**src/rtl/vga_pkg.sv**
```systemverilog
`default_nettype none
// ============================================================================
// vga_pkg : shared VGA constants, colour type, pixel classes and clog2 helper
// Revision : 1.0
// ============================================================================
package vga_pkg;

  localparam int H_ACTIVE = 640;
  localparam int V_ACTIVE = 480;

  typedef struct packed {
    logic [2:0] r;
    logic [2:0] g;
    logic [2:0] b;
  } rgb9_t;

  localparam rgb9_t COLOR_BLACK = '{r: 3'd0, g: 3'd0, b: 3'd0};
  localparam rgb9_t COLOR_BG    = '{r: 3'd0, g: 3'd0, b: 3'd1};
  localparam rgb9_t COLOR_GRID  = '{r: 3'd7, g: 3'd7, b: 3'd7};

  typedef enum logic [1:0] {
    PIX_BLANK = 2'd0,
    PIX_BG    = 2'd1,
    PIX_GRID  = 2'd2,
    PIX_CELL  = 2'd3
  } pix_class_t;

  typedef enum logic [0:0] {
    SWAP_IDLE    = 1'b0,
    SWAP_PENDING = 1'b1
  } swap_state_t;

  // Never returns less than 1 so it can size a port directly.
  function automatic int clog2(input int value);
    int result;
    result = 0;
    while ((1 << result) < value) result++;
    return (result < 1) ? 1 : result;
  endfunction

endpackage
`default_nettype wire

```
**src/rtl/matrix_frame_buffer.sv**
```systemverilog
`default_nettype none
// ============================================================================
// matrix_frame_buffer : two N*N element banks, back-bank write port,
//                       registered front-bank read port and front selector
// Revision : 1.0
// ============================================================================
module matrix_frame_buffer
  import vga_pkg::*;
#(
  parameter int N      = 4,
  parameter int DATA_W = 8
) (
  input  logic                     clk,
  input  logic                     reset_n,
  input  logic                     wr_en,
  input  logic [clog2(N*N)-1:0]    wr_addr,
  input  logic [DATA_W-1:0]        wr_data,
  input  logic                     swap,
  input  logic [clog2(N*N)-1:0]    rd_addr,
  output logic [DATA_W-1:0]        rd_data,
  output logic                     front_sel
);

  localparam int DEPTH = N * N;

  logic [DATA_W-1:0] r_bank0 [DEPTH];
  logic [DATA_W-1:0] r_bank1 [DEPTH];
  logic [DATA_W-1:0] r_rd_data;
  logic              r_front_sel;
  logic              w_wr_ok;

  assign w_wr_ok = wr_en && (32'(wr_addr) < 32'(DEPTH));

  // Write targets the back bank as selected before any toggle on this edge.
  always_ff @(posedge clk or negedge reset_n) begin
    if (!reset_n) begin
      for (int i = 0; i < DEPTH; i++) begin
        r_bank0[i] <= '0;
        r_bank1[i] <= '0;
      end
      r_front_sel <= 1'b0;
      r_rd_data   <= '0;
    end else begin
      if (w_wr_ok) begin
        if (r_front_sel) r_bank0[wr_addr] <= wr_data;
        else             r_bank1[wr_addr] <= wr_data;
      end
      if (swap) r_front_sel <= ~r_front_sel;
      r_rd_data <= r_front_sel ? r_bank1[rd_addr] : r_bank0[rd_addr];
    end
  end

  assign rd_data   = r_rd_data;
  assign front_sel = r_front_sel;

endmodule
`default_nettype wire

```
**src/rtl/matrix_grid_renderer.sv**
```systemverilog
`default_nettype none
// ============================================================================
// matrix_grid_renderer : renders an N x N matrix as a heat-coloured cell grid
//                        with a 3-cycle pixel pipeline and frame-synced swap
// Revision : 1.0
// ============================================================================
module matrix_grid_renderer
  import vga_pkg::*;
#(
  parameter int N        = 4,
  parameter int DATA_W   = 8,
  parameter int CELL_PX  = 64,
  parameter int ORIGIN_X = 64,
  parameter int ORIGIN_Y = 64
) (
  input  logic                  clk,
  input  logic                  reset_n,
  input  logic [9:0]            in_x,
  input  logic [9:0]            in_y,
  input  logic                  in_active,
  input  logic                  in_hsync,
  input  logic                  in_vsync,
  input  logic                  wr_en,
  input  logic [clog2(N*N)-1:0] wr_addr,
  input  logic [DATA_W-1:0]     wr_data,
  input  logic                  swap_req,
  output logic                  swap_ack,
  output logic                  front_sel,
  output logic                  hsync,
  output logic                  vsync,
  output logic [2:0]            red,
  output logic [2:0]            green,
  output logic [2:0]            blue
);

  localparam int ADDR_W  = clog2(N * N);
  localparam int CELL_SH = clog2(CELL_PX);
  localparam int GRID_PX = N * CELL_PX;

  // ---------------------------------------------------------------- geometry
  logic [11:0]       w_ox;
  logic [11:0]       w_oy;
  logic              w_in_x;
  logic              w_in_y;
  logic              w_line;
  logic [ADDR_W-1:0] w_addr;
  pix_class_t        w_class;

  // Widened so a pixel left of / above the origin shows up as a set MSB.
  assign w_ox   = {2'b00, in_x} - 12'(ORIGIN_X);
  assign w_oy   = {2'b00, in_y} - 12'(ORIGIN_Y);
  assign w_in_x = !w_ox[11] && (w_ox <= 12'(GRID_PX));
  assign w_in_y = !w_oy[11] && (w_oy <= 12'(GRID_PX));
  assign w_line = (w_ox[CELL_SH-1:0] == '0) || (w_oy[CELL_SH-1:0] == '0) ||
                  (w_ox == 12'(GRID_PX)) || (w_oy == 12'(GRID_PX));
  assign w_addr = ADDR_W'(32'(w_oy >> CELL_SH) * N + 32'(w_ox >> CELL_SH));

  always_comb begin
    w_class = PIX_BLANK;
    if (in_active) begin
      if (!(w_in_x && w_in_y)) w_class = PIX_BG;
      else if (w_line)         w_class = PIX_GRID;
      else                     w_class = PIX_CELL;
    end
  end

  // ---------------------------------------------------------------- swap FSM
  swap_state_t r_state;
  logic        r_vsync_prev;
  logic        r_swap_ack;
  logic        w_frame_start;
  logic        w_swap;

  assign w_frame_start = r_vsync_prev && !in_vsync;
  assign w_swap        = (r_state == SWAP_PENDING) && w_frame_start;

  always_ff @(posedge clk or negedge reset_n) begin
    if (!reset_n) begin
      r_state      <= SWAP_IDLE;
      r_vsync_prev <= 1'b1;
      r_swap_ack   <= 1'b0;
    end else begin
      r_vsync_prev <= in_vsync;
      r_swap_ack   <= 1'b0;
      case (r_state)
        SWAP_IDLE: begin
          if (swap_req) r_state <= SWAP_PENDING;
        end
        SWAP_PENDING: begin
          if (w_frame_start) begin
            r_state    <= SWAP_IDLE;
            r_swap_ack <= 1'b1;
          end
        end
        default: r_state <= SWAP_IDLE;
      endcase
    end
  end

  assign swap_ack = r_swap_ack;

  // ------------------------------------------------------------ frame buffer
  logic [DATA_W-1:0] w_rd_data;
  logic [ADDR_W-1:0] r_s0_addr;

  matrix_frame_buffer #(
    .N      (N),
    .DATA_W (DATA_W)
  ) u_frame_buffer (
    .clk       (clk),
    .reset_n   (reset_n),
    .wr_en     (wr_en),
    .wr_addr   (wr_addr),
    .wr_data   (wr_data),
    .swap      (w_swap),
    .rd_addr   (r_s0_addr),
    .rd_data   (w_rd_data),
    .front_sel (front_sel)
  );

  // Only the top three bits drive colour; the rest are stored but not shown.
  logic w_unused_rd_bits;
  assign w_unused_rd_bits = ^w_rd_data;

  // ---------------------------------------------------------------- pipeline
  pix_class_t r_s0_class;
  pix_class_t r_s1_class;
  logic       r_s0_hsync;
  logic       r_s0_vsync;
  logic       r_s1_hsync;
  logic       r_s1_vsync;
  logic       r_hsync;
  logic       r_vsync;
  rgb9_t      r_rgb;
  rgb9_t      w_rgb;
  logic [2:0] w_v3;

  always_comb begin
    w_v3  = w_rd_data[DATA_W-1 -: 3];
    w_rgb = COLOR_BLACK;
    case (r_s1_class)
      PIX_BLANK: w_rgb = COLOR_BLACK;
      PIX_BG:    w_rgb = COLOR_BG;
      PIX_GRID:  w_rgb = COLOR_GRID;
      PIX_CELL:  w_rgb = '{r: w_v3, g: 3'd7 - w_v3, b: 3'd0};
      default:   w_rgb = COLOR_BLACK;
    endcase
  end

  always_ff @(posedge clk or negedge reset_n) begin
    if (!reset_n) begin
      r_s0_class <= PIX_BLANK;
      r_s0_addr  <= '0;
      r_s0_hsync <= 1'b1;
      r_s0_vsync <= 1'b1;
      r_s1_class <= PIX_BLANK;
      r_s1_hsync <= 1'b1;
      r_s1_vsync <= 1'b1;
      r_hsync    <= 1'b1;
      r_vsync    <= 1'b1;
      r_rgb      <= COLOR_BLACK;
    end else begin
      r_s0_class <= w_class;
      r_s0_addr  <= w_addr;
      r_s0_hsync <= in_hsync;
      r_s0_vsync <= in_vsync;
      r_s1_class <= r_s0_class;
      r_s1_hsync <= r_s0_hsync;
      r_s1_vsync <= r_s0_vsync;
      r_hsync    <= r_s1_hsync;
      r_vsync    <= r_s1_vsync;
      r_rgb      <= w_rgb;
    end
  end

  assign hsync = r_hsync;
  assign vsync = r_vsync;
  assign red   = r_rgb.r;
  assign green = r_rgb.g;
  assign blue  = r_rgb.b;

endmodule
`default_nettype wire

```
**config.mk**
```make
export PLATFORM = ihp-sg13g2
export DESIGN_NAME = matrix_grid_renderer
export DESIGN_NICKNAME = d
export VERILOG_FILES = /design/src/rtl/vga_pkg.sv /design/src/rtl/matrix_frame_buffer.sv /design/src/rtl/matrix_grid_renderer.sv
export SDC_FILE = /design/constraint.sdc
export NUM_CORES = 1
export LEC_CHECK = 0
export BUFFER_PORTS_ARGS = -buffer_cell sg13g2_buf_4
export CAP_MARGIN = 30
export CELL_PAD_IN_SITES_DETAIL_PLACEMENT = 0
export CELL_PAD_IN_SITES_GLOBAL_PLACEMENT = 2
export CORE_MARGIN = 22
export CORE_UTILIZATION = 40
export CTS_CLUSTER_SIZE = 6
export DETAILED_ROUTE_END_ITERATION = 6
export PLACE_DENSITY = 0.78
export SYNTH_ARGS = -nofsm -noshare
export SYNTH_HDL_FRONTEND = slang
export SYNTH_SLANG_ARGS = --single-unit
```
**constraint.sdc**
```tcl
create_clock -name clk -period 1 [get_ports clk]
set_input_delay 0.05 -clock clk [delete_from_list [all_inputs] [get_ports clk]]
set_output_delay 0.05 -clock clk [all_outputs]
set_load 0.01 [all_outputs]
```
==> metrics.csv, run 1 <==
stage;metric;value;unit
routing;ant_nets;0;
power;powerDensity;1400;mW/mm2
layout;mostFrequentLayoutCell;dfrbpq_1;
timing;clock_skew;0.00449;ns
timing;fin_crit;1.03;ns
routing;drt-initial-drc-count;124;
timing;timing.fmax;974;MHz
timing;slew_headroom;90.7;%
critical_path;endpoint_kind;register;
critical_path;crit_fanout;8;
routing;drt-pass1-iter-count;4;
placement;placed_area;0.0115;mm2
clocking;clkTransAtPathRegs;0.02;ns
critical_path;cp-startpoint;r_s0_addr[2];
critical_path;rr_worst_depth;7;
run;cap_violations;0;
layout;n_antenna_cell;0;
synth;synthesis.nets;449;
clocking;cts_tree;built;
floorplan;start_util;40.5;%
floorplan;tapCellCount;0;
floorplan;rows;42;
synth;synth_area;0.0103;mm2
synth;synth.distinct_cells;30;
synth;ys_seq_elements;124;
layout;final_cells;594;
critical_path;endpoint;u_frame_buffer.rd_data[6];
critical_path;rr_endpoint;u_frame_buffer.rd_data[6];
routing;dr_total_vias;3673;
critical_path;crit_type;register to register;
layout;layout_common_cells;121 x dfrbpq_1, 82 x mux2_1, 55 x buf_4;
synth;synthFlopType;dfrbpq_1;
timing;fanout_violations;1;
timing;setup_viol;3;
layout;stdcell_area;0.0137;mm2
global_route;antenna_found_initial;0;
timing;rsz0062_at_grt;true;
critical_path;r2r_start;r_s0_addr[2];
timing;final_hold_viol_count;0;
power;vdd_ir_drop_max;0.0144;V
synth;seq_area_frac_synth;59.0;%
timing;tightest_slew;0.234;ns
placement;dp_cells;511;
global_route;grt_overflow;0;
floorplan;core_area;0.0255;mm2
floorplan;io_pins;52;
synth;syn_inst;410;
critical_path;rrSetupSlack;-0.03;ns
timing;period_share;103;%
global_route;grt_pass1_wl;29100;um
global_route;grt_max_degree;17;
outcome;failed_checks;max-fanout violations, negative setup slack;
clocking;clkLatencyLatePin;0.36;ns
clocking;clock-root-buffer;buf_8;
synth;yosys_warnings;1;
layout;final_nets;631;
routing;drc;0;
power;total_power;19.1;mW
timing;slew_viol_final;0;
routing;viasPerCell;6.18;
placement;gp_congestion;0.516;
placement;dp_hpwl;13800;um
hold_path;min_path_type;primary input to async pin;
global_route;first_global_vias;4105;
critical_path;crit_path_start_kind;register;
layout;syn2layout_area_growth;33.0;%
critical_path;required;1.23;ns
critical_path;worstPathArrival;1.26;ns
clocking;clockBufferDepth;3;
routing;finalWirelength;19000;um
layout;drive_gt1_share;32.5;%
power;leakage;861;nW
synth;synth_area_per_cell;25.1;um2
outcome;outcome;finished with violations;
floorplan;die_x;205;um
clocking;cts_sinks;124;
placement;port_buffers;46;
floorplan;die_area;0.0418;mm2
floorplan;die_h;205;um
clocking;h-tree-depth;5;
routing;avgRoutedWirePerCell;32.0;um
global_route;track_usage;6.21;%
timing;fin_ws;-0.0268;ns
clocking;cts_buffers;49;
-- worst max-delay path: stages, from the launching register on --
cell      delay [ns]
dfrbpq_2        0.22
buf_16          0.10
buf_16          0.08
buf_16          0.07
mux4_1          0.21
mux2_1          0.13
nor2_2          0.06
nor4_2          0.04
-- power by group --
part	internal (mW)	switching [mW]
Combinational	1.90	0.857
Clock	4.74	1.83
Sequential	9.11	0.709
Total	15.8	3.39
-- cells in the mapped netlist, types with 2 or more instances --
cell / count / area share, %
inv_1: 13 / 0.69
nor2b_1: 4 / 0.35
nor3_1: 7 / 0.62
xnor2_1: 3 / 0.42
buf_8: 5 / 1.1
dfrbpq_1: 124 / 59
nand3_1: 3 / 0.26
xor2_1: 4 / 0.56
o21ai_1: 4 / 0.35
nor4_1: 7 / 0.74
or4_1: 2 / 0.28
or2_1: 5 / 0.44
nand2b_1: 15 / 1.3
buf_1: 20 / 1.4
buf_2: 2 / 0.18
mux4_1: 23 / 8.5
mux2_1: 82 / 14
a21oi_1: 12 / 1.1
mux2_2: 21 / 4.1
nor2_1: 34 / 2.4
nand2_1: 10 / 0.70
and2_1: 2 / 0.18
-- timing repair --
action,4_1_cts,5_1_grt
endpoints found under the setup margin,25,66
setup buffers,9,3
hold buffers,20,0
resized for setup,19,20
endpoints found under the hold margin,19,0
pin swaps,7,4
-- registers in the layout, summed over array words and instances, names as in the netlist --
register                  cells
u_frame_buffer.r_bank0       48
u_frame_buffer.front_sel      1
r_s0_class                    2
u_frame_buffer.rd_data        3
vsync                         1
r_state                       1
u_frame_buffer.r_bank1       48
red                           3
swap_ack                      1
r_s0_addr                     4
r_s0_hsync                    1
r_s0_vsync                    1
r_s1_vsync                    1
blue                          2
hsync                         1
r_s1_class                    2
green                         3
r_s1_hsync                    1
-- worst min-delay path by stage --
stage,from,to,slack (ns),cells after the start
after global placement,in_hsync,r_s0_hsync,0.17,2
after CTS,in_y[8],r_s0_class[1],0.001,5
after global routing,reset_n,u_frame_buffer.r_bank0[55],0.01,2
final,reset_n,u_frame_buffer.r_bank0[55],0.03,2
after detailed placement,in_hsync,r_s0_hsync,0.17,2
after floorplan,in_hsync,r_s0_hsync,0.10,1
-- area by class of cell --
type                            count  area [um2]
Fill cell                        1306       11700
Multi-Input combinational cell    244        3990
Clock buffer                       49        1500
Inverter                           14        78.0
Timing Repair Buffer              159        2030
Clock inverter                      4        21.8
Sequential cell                   124        6080
-- per-stage QoR --
stage	setup TNS (ns)	util, %	setup WS (ns)	hold slack, ns
5_1_grt	-0.255	53.8	-0.0560	0.0140
3_3_place_gp	-0.401	45.1	-0.0769	0.172
6_report	-0.0479	53.8	-0.0268	0.0271
2_1_floorplan	-0.0496	-	-0.00551	0.101
4_1_cts	-0.0516	53.3	-0.0307	0.00107
3_5_place_dp	-0.563	45.1	-0.0769	0.173
-- routing by layer --
metal | part of all wire [%] | GRT usage (%) | vias up | wire length, um
Metal5 | 0 | 0 | - | 0
Metal4 | 1.3 | 0 | 0 | 250
Metal3 | 41 | 9.52 | 30 | 7790
Metal2 | 58 | 16.1 | 1697 | 10900
Metal1 | - | - | 1946 | -
-- cells by family (layout without fill, tap and decap cells) --
| kind of cell | after synthesis | in the layout | share of synthesized area [%] |
|---|---|---|---|
| AND/OR/NAND/NOR | 94 | 94 | 7.91 |
| XOR/XNOR | 7 | 7 | 0.986 |
| multiplexers | 126 | 126 | 27.0 |
| flip-flops | 124 | 124 | 59.0 |
| buffers and inverters | 42 | 226 | 3.63 |
| AO/OA/AOI/OAI | 17 | 17 | 1.51 |
Note: power is estimated with default switching activity, not from simulation.
==> inputs of run 2 (changes only) <==
--- a/config.mk
+++ b/config.mk
@@ -10,10 +10,11 @@
 export CELL_PAD_IN_SITES_DETAIL_PLACEMENT = 0
 export CELL_PAD_IN_SITES_GLOBAL_PLACEMENT = 2
 export CORE_MARGIN = 22
-export CORE_UTILIZATION = 40
+export CORE_UTILIZATION = 46
 export CTS_CLUSTER_SIZE = 6
 export DETAILED_ROUTE_END_ITERATION = 6
-export PLACE_DENSITY = 0.78
+export PLACE_DENSITY = 0.8
 export SYNTH_ARGS = -nofsm -noshare
 export SYNTH_HDL_FRONTEND = slang
+export SYNTH_HIERARCHICAL = 1
 export SYNTH_SLANG_ARGS = --single-unit
==> run 2 against run 1 <==
Against the previous run:
- critical path depth fell by 1
- combinational power is 3% higher
- highest routed layer unchanged
- the run still ends with max-fanout violations, negative setup slack unresolved
- sequential share of layout area is 1.2 points lower
- synthesized cell count grew 19%
- global-route usage up 0.80 points
- clock skew grew 0.0081 ns
- flip-flop and latch count unchanged
- routed wire length up 6.3%
- largest power group unchanged
==> metrics.csv, run 2 <==
stage;metric;value;unit;change
placement;port_buffers;46;;unchanged
outcome;outcome;finished with violations;;unchanged
layout;fillCellCount;1183;;was 1306
critical_path;required;1.24;ns;was 1.23 ns
routing;avgRoutedWirePerCell;31.6;um;was 32.0 um
layout;layout_common_cells;123 x mux2_1, 119 x dfrbpq_1, 65 x buf_1;;was 121 x dfrbpq_1, 82 x mux2_1, 55 x buf_4
clocking;cts_buffers;49;;unchanged
timing;rsz0062_at_grt;true;;unchanged
floorplan;die_area;0.0400;mm2;was 0.0418 mm2
timing;clock_skew;0.0126;ns;was 0.00449 ns
routing;drt-initial-drc-count;189;;was 124
routing;finalWirelength;20200;um;was 19000 um
critical_path;endpoint_kind;register;;unchanged
layout;largestRegisters;u_frame_buffer/r_bank0: 48 flops, u_frame_buffer/r_bank1: 48 flops, r_s0_addr: 4 flops;;was u_frame_buffer.r_bank0: 48 flops, u_frame_buffer.r_bank1: 48 flops, r_s0_addr: 4 flops
power;intPower;15.7;mW;was 15.8 mW
synth;synth_area;0.0112;mm2;was 0.0103 mm2
layout;drive_gt1_share;31.1;%;was 32.5%
clocking;cts_sinks;124;;unchanged
timing;timing.fmax;950;MHz;was 974 MHz
power;seqPwrFrac;51.1;%;was 51.3%
routing;drc;0;;unchanged
placement;dp_cells;559;;was 511
routing;drt-pass1-iter-count;4;;unchanged
routing;dr_total_vias;3836;;was 3673
critical_path;crit_type;register to register;;unchanged
critical_path;crit_fanout;4;;was 8
layout;n_antenna_cell;0;;unchanged
timing;slew_viol_final;0;;unchanged
layout;fin_util;58.4;%;was 53.8%
timing;setup_viol;17;;was 3
floorplan;tapCellCount;0;;unchanged
clocking;clock-root-buffer;buf_8;;unchanged
power;total_power;19.3;mW;was 19.1 mW
run;cap_violations;0;;unchanged
clocking;clockBufferDepth;3;;unchanged
floorplan;die_x;200;um;was 205 um
synth;syn_inst;489;;was 410
timing;tightest_slew;0.234;ns;about the same
clocking;clkTransAtPathRegs;0.03;ns;was 0.02 ns
hold_path;min_path_type;primary input to async pin;;unchanged
global_route;grt_max_degree;17;;unchanged
power;switching_share;18.4;%;was 17.7%
critical_path;worstPathArrival;1.30;ns;was 1.26 ns
global_route;antenna_found_initial;0;;unchanged
critical_path;crit_path_start_kind;register;;unchanged
power;leakage;756;nW;was 861 nW
floorplan;io_pins;52;;unchanged
global_route;grt_pass1_wl;31000;um;was 29100 um
synth;synthesis.nets;528;;was 449
routing;dr_wl_metal4;310;um;was 250 um
placement;gp_congestion;0.496;;was 0.516
timing;fin_crit;1.05;ns;was 1.03 ns
routing;ant_nets;0;;unchanged
timing;fin_setup_tns;-0.592;ns;was -0.0479 ns
timing;final_hold_viol_count;0;;unchanged
routing;wirelength_metal2;11400;um;was 10900 um
floorplan;core_area;0.0241;mm2;was 0.0255 mm2
placement;dp_hpwl;14900;um;was 13800 um
power;comb_power_share;14.7;%;was 14.4%
timing;fin_ws;-0.0531;ns;was -0.0268 ns
synth;yosys_warnings;4;;was 1
power;p_sw;3.54;mW;was 3.39 mW
placement;dp_slack;-0.111;ns;was -0.0769 ns
global_route;track_usage;7.01;%;was 6.21%
timing;slew_headroom;90.7;%;about the same
routing;viasPerCell;6.00;;was 6.18
routing;wl_metal3;8510;um;was 7790 um
power;vdd_ir_drop_max;0.0168;V;was 0.0144 V
layout;final_nets;675;;was 631
synth;synth_area_per_cell;22.9;um2;was 25.1 um2
floorplan;die_h;200;um;was 205 um
layout;mostFrequentLayoutCell;mux2_1;;was dfrbpq_1
floorplan;rows;41;;was 42
global_route;first_global_vias;4338;;was 4105
floorplan;start_util;46.5;%;was 40.5%
global_route;grt_overflow;0;;unchanged
clocking;cts_tree;built;;unchanged
clocking;clkLatencyLatePin;0.37;ns;was 0.36 ns
power;power_frac_clock;34.2;%;was 34.3%
clocking;h-tree-depth;5;;unchanged
layout;syn2layout_area_growth;25.7;%;was 33.0%
outcome;failed_checks;max-fanout violations, negative setup slack;;unchanged
timing;period_share;105;%;was 103%
timing;fanout_violations;1;;unchanged
power;powerDensity;1370;mW/mm2;was 1400 mW/mm2
layout;final_cells;639;;was 594
## run 2: power groups by stage
| stage | Clock (mW) | Combinational (mW) | Sequential (mW) |
|---|---|---|---|
| 4_1_cts | 6.68 | 2.68 | 9.85 |
| 5_1_grt | 6.92 | 3.05 | 9.98 |
| 3_3_place_gp | 0 | 2.51 | 9.87 |
| 3_5_place_dp | 0 | 2.56 | 9.87 |
| 6_report | 6.59 | 2.83 | 9.84 |
| 2_1_floorplan | 0 | 2.00 | 9.52 |
## run 2: layer usage
| metal | vias up | GRT usage, % | share of wire, % |
|---|---|---|---|
| Metal2 | 1720 | 17.8 | 56 |
| Metal5 | - | 0 | 0 |
| Metal3 | 38 | 11.0 | 42 |
| Metal1 | 2078 | - | - |
| Metal4 | 0 | 0.0451 | 1.5 |
## run 2: repair_timing
action	CTS	global route
hold buffers	17	3
gates cloned	0	0
endpoints found under the setup margin	35	68
resized for setup	30	41
pin swaps	9	21
hold endpoints to repair	19	1
setup buffers	4	11
## run 2: stage by stage
step,instance area [um2],hold slack [ns]
floorplan,11200,0.101
global placement,11800,0.173
detailed placement,11800,0.174
CTS,13800,-0.0272
global route,14100,0.0105
finish,14100,0.0183
## run 2: worst paths after layout
kind	startpoint	end	slack, ns	depth (start not counted)
worst max-delay path	u_frame_buffer/front_sel	u_frame_buffer/r_bank1[31]	-0.05	6
worst min register to register	r_s0_class[1]	r_s1_class[1]	0.19	0
min in group clk	in_y[5]	r_s0_class[0]	0.02	5
worst min-delay path	reset_n	u_frame_buffer/r_bank1[31]	0.02	2
max in group asynchronous	reset_n	u_frame_buffer/r_bank0[29]	0.67	3
worst max register to register	u_frame_buffer/front_sel	u_frame_buffer/r_bank1[31]	-0.05	6
## run 2: worst max-delay path, cell delays in order, from the launching register on
cell and delay, ns:
dfrbpq_2 0.20, nand2b_2 0.13, buf_1 0.09, nor3_2 0.10, nor2b_1 0.12, buf_2 0.13
mux2_1 0.17
## run 2: final cells by class
type / instances / area (um2) / share of cell area [%]
Clock buffer: 50 / 1510 / 10.7
Clock inverter: 4 / 21.8 / 0.155
Inverter: 15 / 81.6 / 0.580
Multi-Input combinational cell: 276 / 4280 / 30.4
Sequential cell: 124 / 6080 / 43.2
Timing Repair Buffer: 170 / 2110 / 15.0
==> inputs of run 3 (changes only) <==
--- a/config.mk
+++ b/config.mk
@@ -10,10 +10,10 @@
 export CELL_PAD_IN_SITES_DETAIL_PLACEMENT = 0
 export CELL_PAD_IN_SITES_GLOBAL_PLACEMENT = 2
 export CORE_MARGIN = 22
-export CORE_UTILIZATION = 46
+export CORE_UTILIZATION = 54
 export CTS_CLUSTER_SIZE = 6
 export DETAILED_ROUTE_END_ITERATION = 6
-export PLACE_DENSITY = 0.8
+export PLACE_DENSITY = 0.88
 export SYNTH_ARGS = -nofsm -noshare
 export SYNTH_HDL_FRONTEND = slang
 export SYNTH_HIERARCHICAL = 1
==> constraint.sdc (replaced) <==
create_clock -name clk -period 1.3 [get_ports clk]
set_input_delay 0.325 -clock clk [delete_from_list [all_inputs] [get_ports clk]]
set_output_delay 0.325 -clock clk [all_outputs]
set_load 0.01 [all_outputs]
==> run 3 against run 2 <==
Against the previous run:
- non-clock buffer count down 38
- critical path depth is the same
- hold slack improved by 0.062 ns
- die area shrank 12%
- design area fell by 6.5%
- fmax is 16% lower
- via count down 0.26%
- sequential power fell by 24%
- final cell count fell by 6.1%
- largest cell class unchanged
- clock skew down 0.0056 ns
- total power down 25%
- critical path type unchanged
- the flow finishes with violations (max-fanout violations)
==> metrics.csv, run 3 (synthesis gave the netlist of run 2 again) <==
stage;metric;value;unit;change
outcome;outcome;finished with violations;;unchanged
outcome;failed_checks;max-fanout violations;;was max-fanout violations, negative setup slack
layout;n_antenna_cell;0;;unchanged
timing;tightest_slew;0.227;ns;was 0.234 ns
timing;fin_setup_tns;0;ns;was -0.592 ns
placement;gp_congestion;0.501;;was 0.496
clocking;postCtsSetupBuffers;0;;was 4
power;switching_share;18.1;%;was 18.4%
layout;largestRegisters;u_frame_buffer/r_bank0: 48 flops, u_frame_buffer/r_bank1: 48 flops, r_s0_addr: 4 flops;;unchanged
routing;dr_total_vias;3826;;was 3836
global_route;track_usage;7.43;%;was 7.01%
hold_path;hp-start;in_hsync;;
clocking;cts_sinks;124;;unchanged
routing;viasPerCell;6.38;;was 6.00
power;leakage;545;nW;was 756 nW
layout;fillCellCount;899;;was 1183
clocking;clock-root-buffer;buf_8;;unchanged
floorplan;io_pins;52;;unchanged
placement;dp_hpwl;14200;um;was 14900 um
global_route;grt_use_metal3;11.0;%;about the same
routing;finalWirelength;19200;um;was 20200 um
clocking;clkTransAtPathRegs;0.02;ns;was 0.03 ns
power;intPower;11.9;mW;was 15.7 mW
clocking;cts_tree;built;;unchanged
floorplan;core_area;0.0201;mm2;was 0.0241 mm2
routing;drt-pass1-iter-count;4;;unchanged
floorplan;start_util;55.8;%;was 46.5%
timing;setup_viol;0;;was 17
clocking;post_cts_resize_count;0;;was 30
timing;slew_viol_final;0;;unchanged
timing;fin_crit;1.26;ns;was 1.05 ns
global_route;top_usage_layer;Metal2;;unchanged
routing;ant_nets;0;;unchanged
layout;layout_common_cells;124 x dfrbpq_1, 123 x mux2_1, 51 x buf_1;;was 123 x mux2_1, 119 x dfrbpq_1, 65 x buf_1
power;vdd_ir_drop_max;0.0239;V;was 0.0168 V
critical_path;rr_endpoint;u_frame_buffer/rd_data[7];;was u_frame_buffer/r_bank1[31]
floorplan;die_x;188;um;was 200 um
global_route;first_global_vias;4197;;was 4338
clocking;clockBufferDepth;3;;unchanged
critical_path;required;1.54;ns;was 1.24 ns
power;comb_power_share;13.1;%;was 14.7%
timing;clock_skew;0.00693;ns;was 0.0126 ns
timing;final_hold_viol_count;0;;unchanged
floorplan;tapCellCount;0;;unchanged
hold_path;hold-path-endpoint;r_s0_hsync;;
critical_path;r2r_start;r_s0_addr[0];;was u_frame_buffer/front_sel
global_route;use_metal4;0.0502;%;was 0.0451%
critical_path;crit_type;register to register;;unchanged
clocking;cts_buffers;49;;unchanged
global_route;antenna_found_initial;0;;unchanged
timing;rsz0062_at_grt;false;;was true
critical_path;endpoint_kind;register;;unchanged
critical_path;crit_fanout;8;;was 4
global_route;grt_max_degree;17;;unchanged
clocking;hold_buffers;0;;was 17
layout;drive_gt1_share;24.0;%;was 31.1%
clocking;clkLatencyLatePin;0.37;ns;about the same
timing;period_share;96.6;%;was 105%
critical_path;rr_worst_depth;6;;unchanged
placement;port_buffers;46;;unchanged
global_route;grt_pass1_wl;29800;um;was 31000 um
timing;fanout_violations;1;;unchanged
critical_path;rrSetupSlack;0.04;ns;was -0.05 ns
power;power_frac_clock;35.1;%;was 34.2%
hold_path;min_path_type;primary input to register;;was primary input to async pin
hold_path;min_path_cells;2;;
floorplan;die_area;0.0354;mm2;was 0.0400 mm2
floorplan;die_h;188;um;was 200 um
floorplan;rows;37;;was 41
critical_path;crit_path_start_kind;register;;unchanged
timing;timing.fmax;796;MHz;was 950 MHz
timing;hold_slack;0.0801;ns;was 0.0183 ns
routing;drt-initial-drc-count;205;;was 189
clocking;h-tree-depth;5;;unchanged
power;seqPwrFrac;51.8;%;was 51.1%
global_route;grt_use_metal2;19.7;%;was 17.8%
critical_path;worstPathArrival;1.50;ns;was 1.30 ns
layout;mostFrequentLayoutCell;dfrbpq_1;;was mux2_1
run;cap_violations;0;;unchanged
layout;final_nets;637;;was 675
timing;slew_headroom;91.0;%;was 90.7%
power;p_sw;2.62;mW;was 3.54 mW
routing;drc;0;;unchanged
global_route;grt_overflow;0;;unchanged
layout;syn2layout_area_growth;17.5;%;was 25.7%
routing;avgRoutedWirePerCell;31.9;um;was 31.6 um
power;powerDensity;1100;mW/mm2;was 1370 mW/mm2
[run 3: worst max-delay path by stage]
| stage | from | end | slack [ns] | cells after the start |
|---|---|---|---|---|
| after floorplan | wr_addr[1] | u_frame_buffer/r_bank1[23] | 0.15 | 7 |
| after global placement | wr_addr[3] | u_frame_buffer/r_bank0[111] | 0.05 | 6 |
| after detailed placement | wr_addr[3] | u_frame_buffer/r_bank0[110] | 0.02 | 6 |
| after CTS | r_s0_addr[0] | u_frame_buffer/rd_data[7] | 0.06 | 6 |
| after global routing | r_s0_addr[0] | u_frame_buffer/rd_data[7] | 0.008 | 6 |
| final | r_s0_addr[0] | u_frame_buffer/rd_data[7] | 0.04 | 6 |
[run 3: per-layer routing]
layer,routed length [um],part of all wire [%]
Metal5,0,0
Metal4,325,1.7
Metal3,8050,42
Metal2,10800,56
[run 3: cell type report]
class	count	area [um2]	area share, %
repair buffers	132	1420	10.7
multi-input cells	276	4070	30.9
inverters	15	81.6	0.620
clock buffers	49	1500	11.4
clock inverters	4	21.8	0.165
flip-flops and latches	124	6070	46.1
[run 3: power groups by stage]
stage / combinational, mW / sequential (mW) / clock (mW)
floorplan: 1.52 / 7.32 / 0
global placement: 1.86 / 7.48 / 0
detailed placement: 1.89 / 7.53 / 0
CTS: 1.91 / 7.51 / 5.11
global route: 2.06 / 7.60 / 5.30
finish: 1.90 / 7.50 / 5.08
[run 3: worst max-delay path, stage by stage (launching register included)]
cell and delay, ns:
dfrbpq_1 0.27, buf_2 0.22, buf_1 0.14, mux2_1 0.18, nor2_1 0.06, nor4_1 0.05
or4_1 0.21
[run 3: stage by stage]
stage	total power, mW	util, %	area, um2	setup WS (ns)	std cells
after detailed placement	9.42	58.0	11600	0.0188	547
after floorplan	8.84	-	11200	0.147	489
after CTS	14.5	65.6	13200	0.0559	600
after global routing	15.0	65.6	13200	0.00780	600
after global placement	9.34	58.0	11600	0.0487	547
final	14.5	65.6	13200	0.0445	600
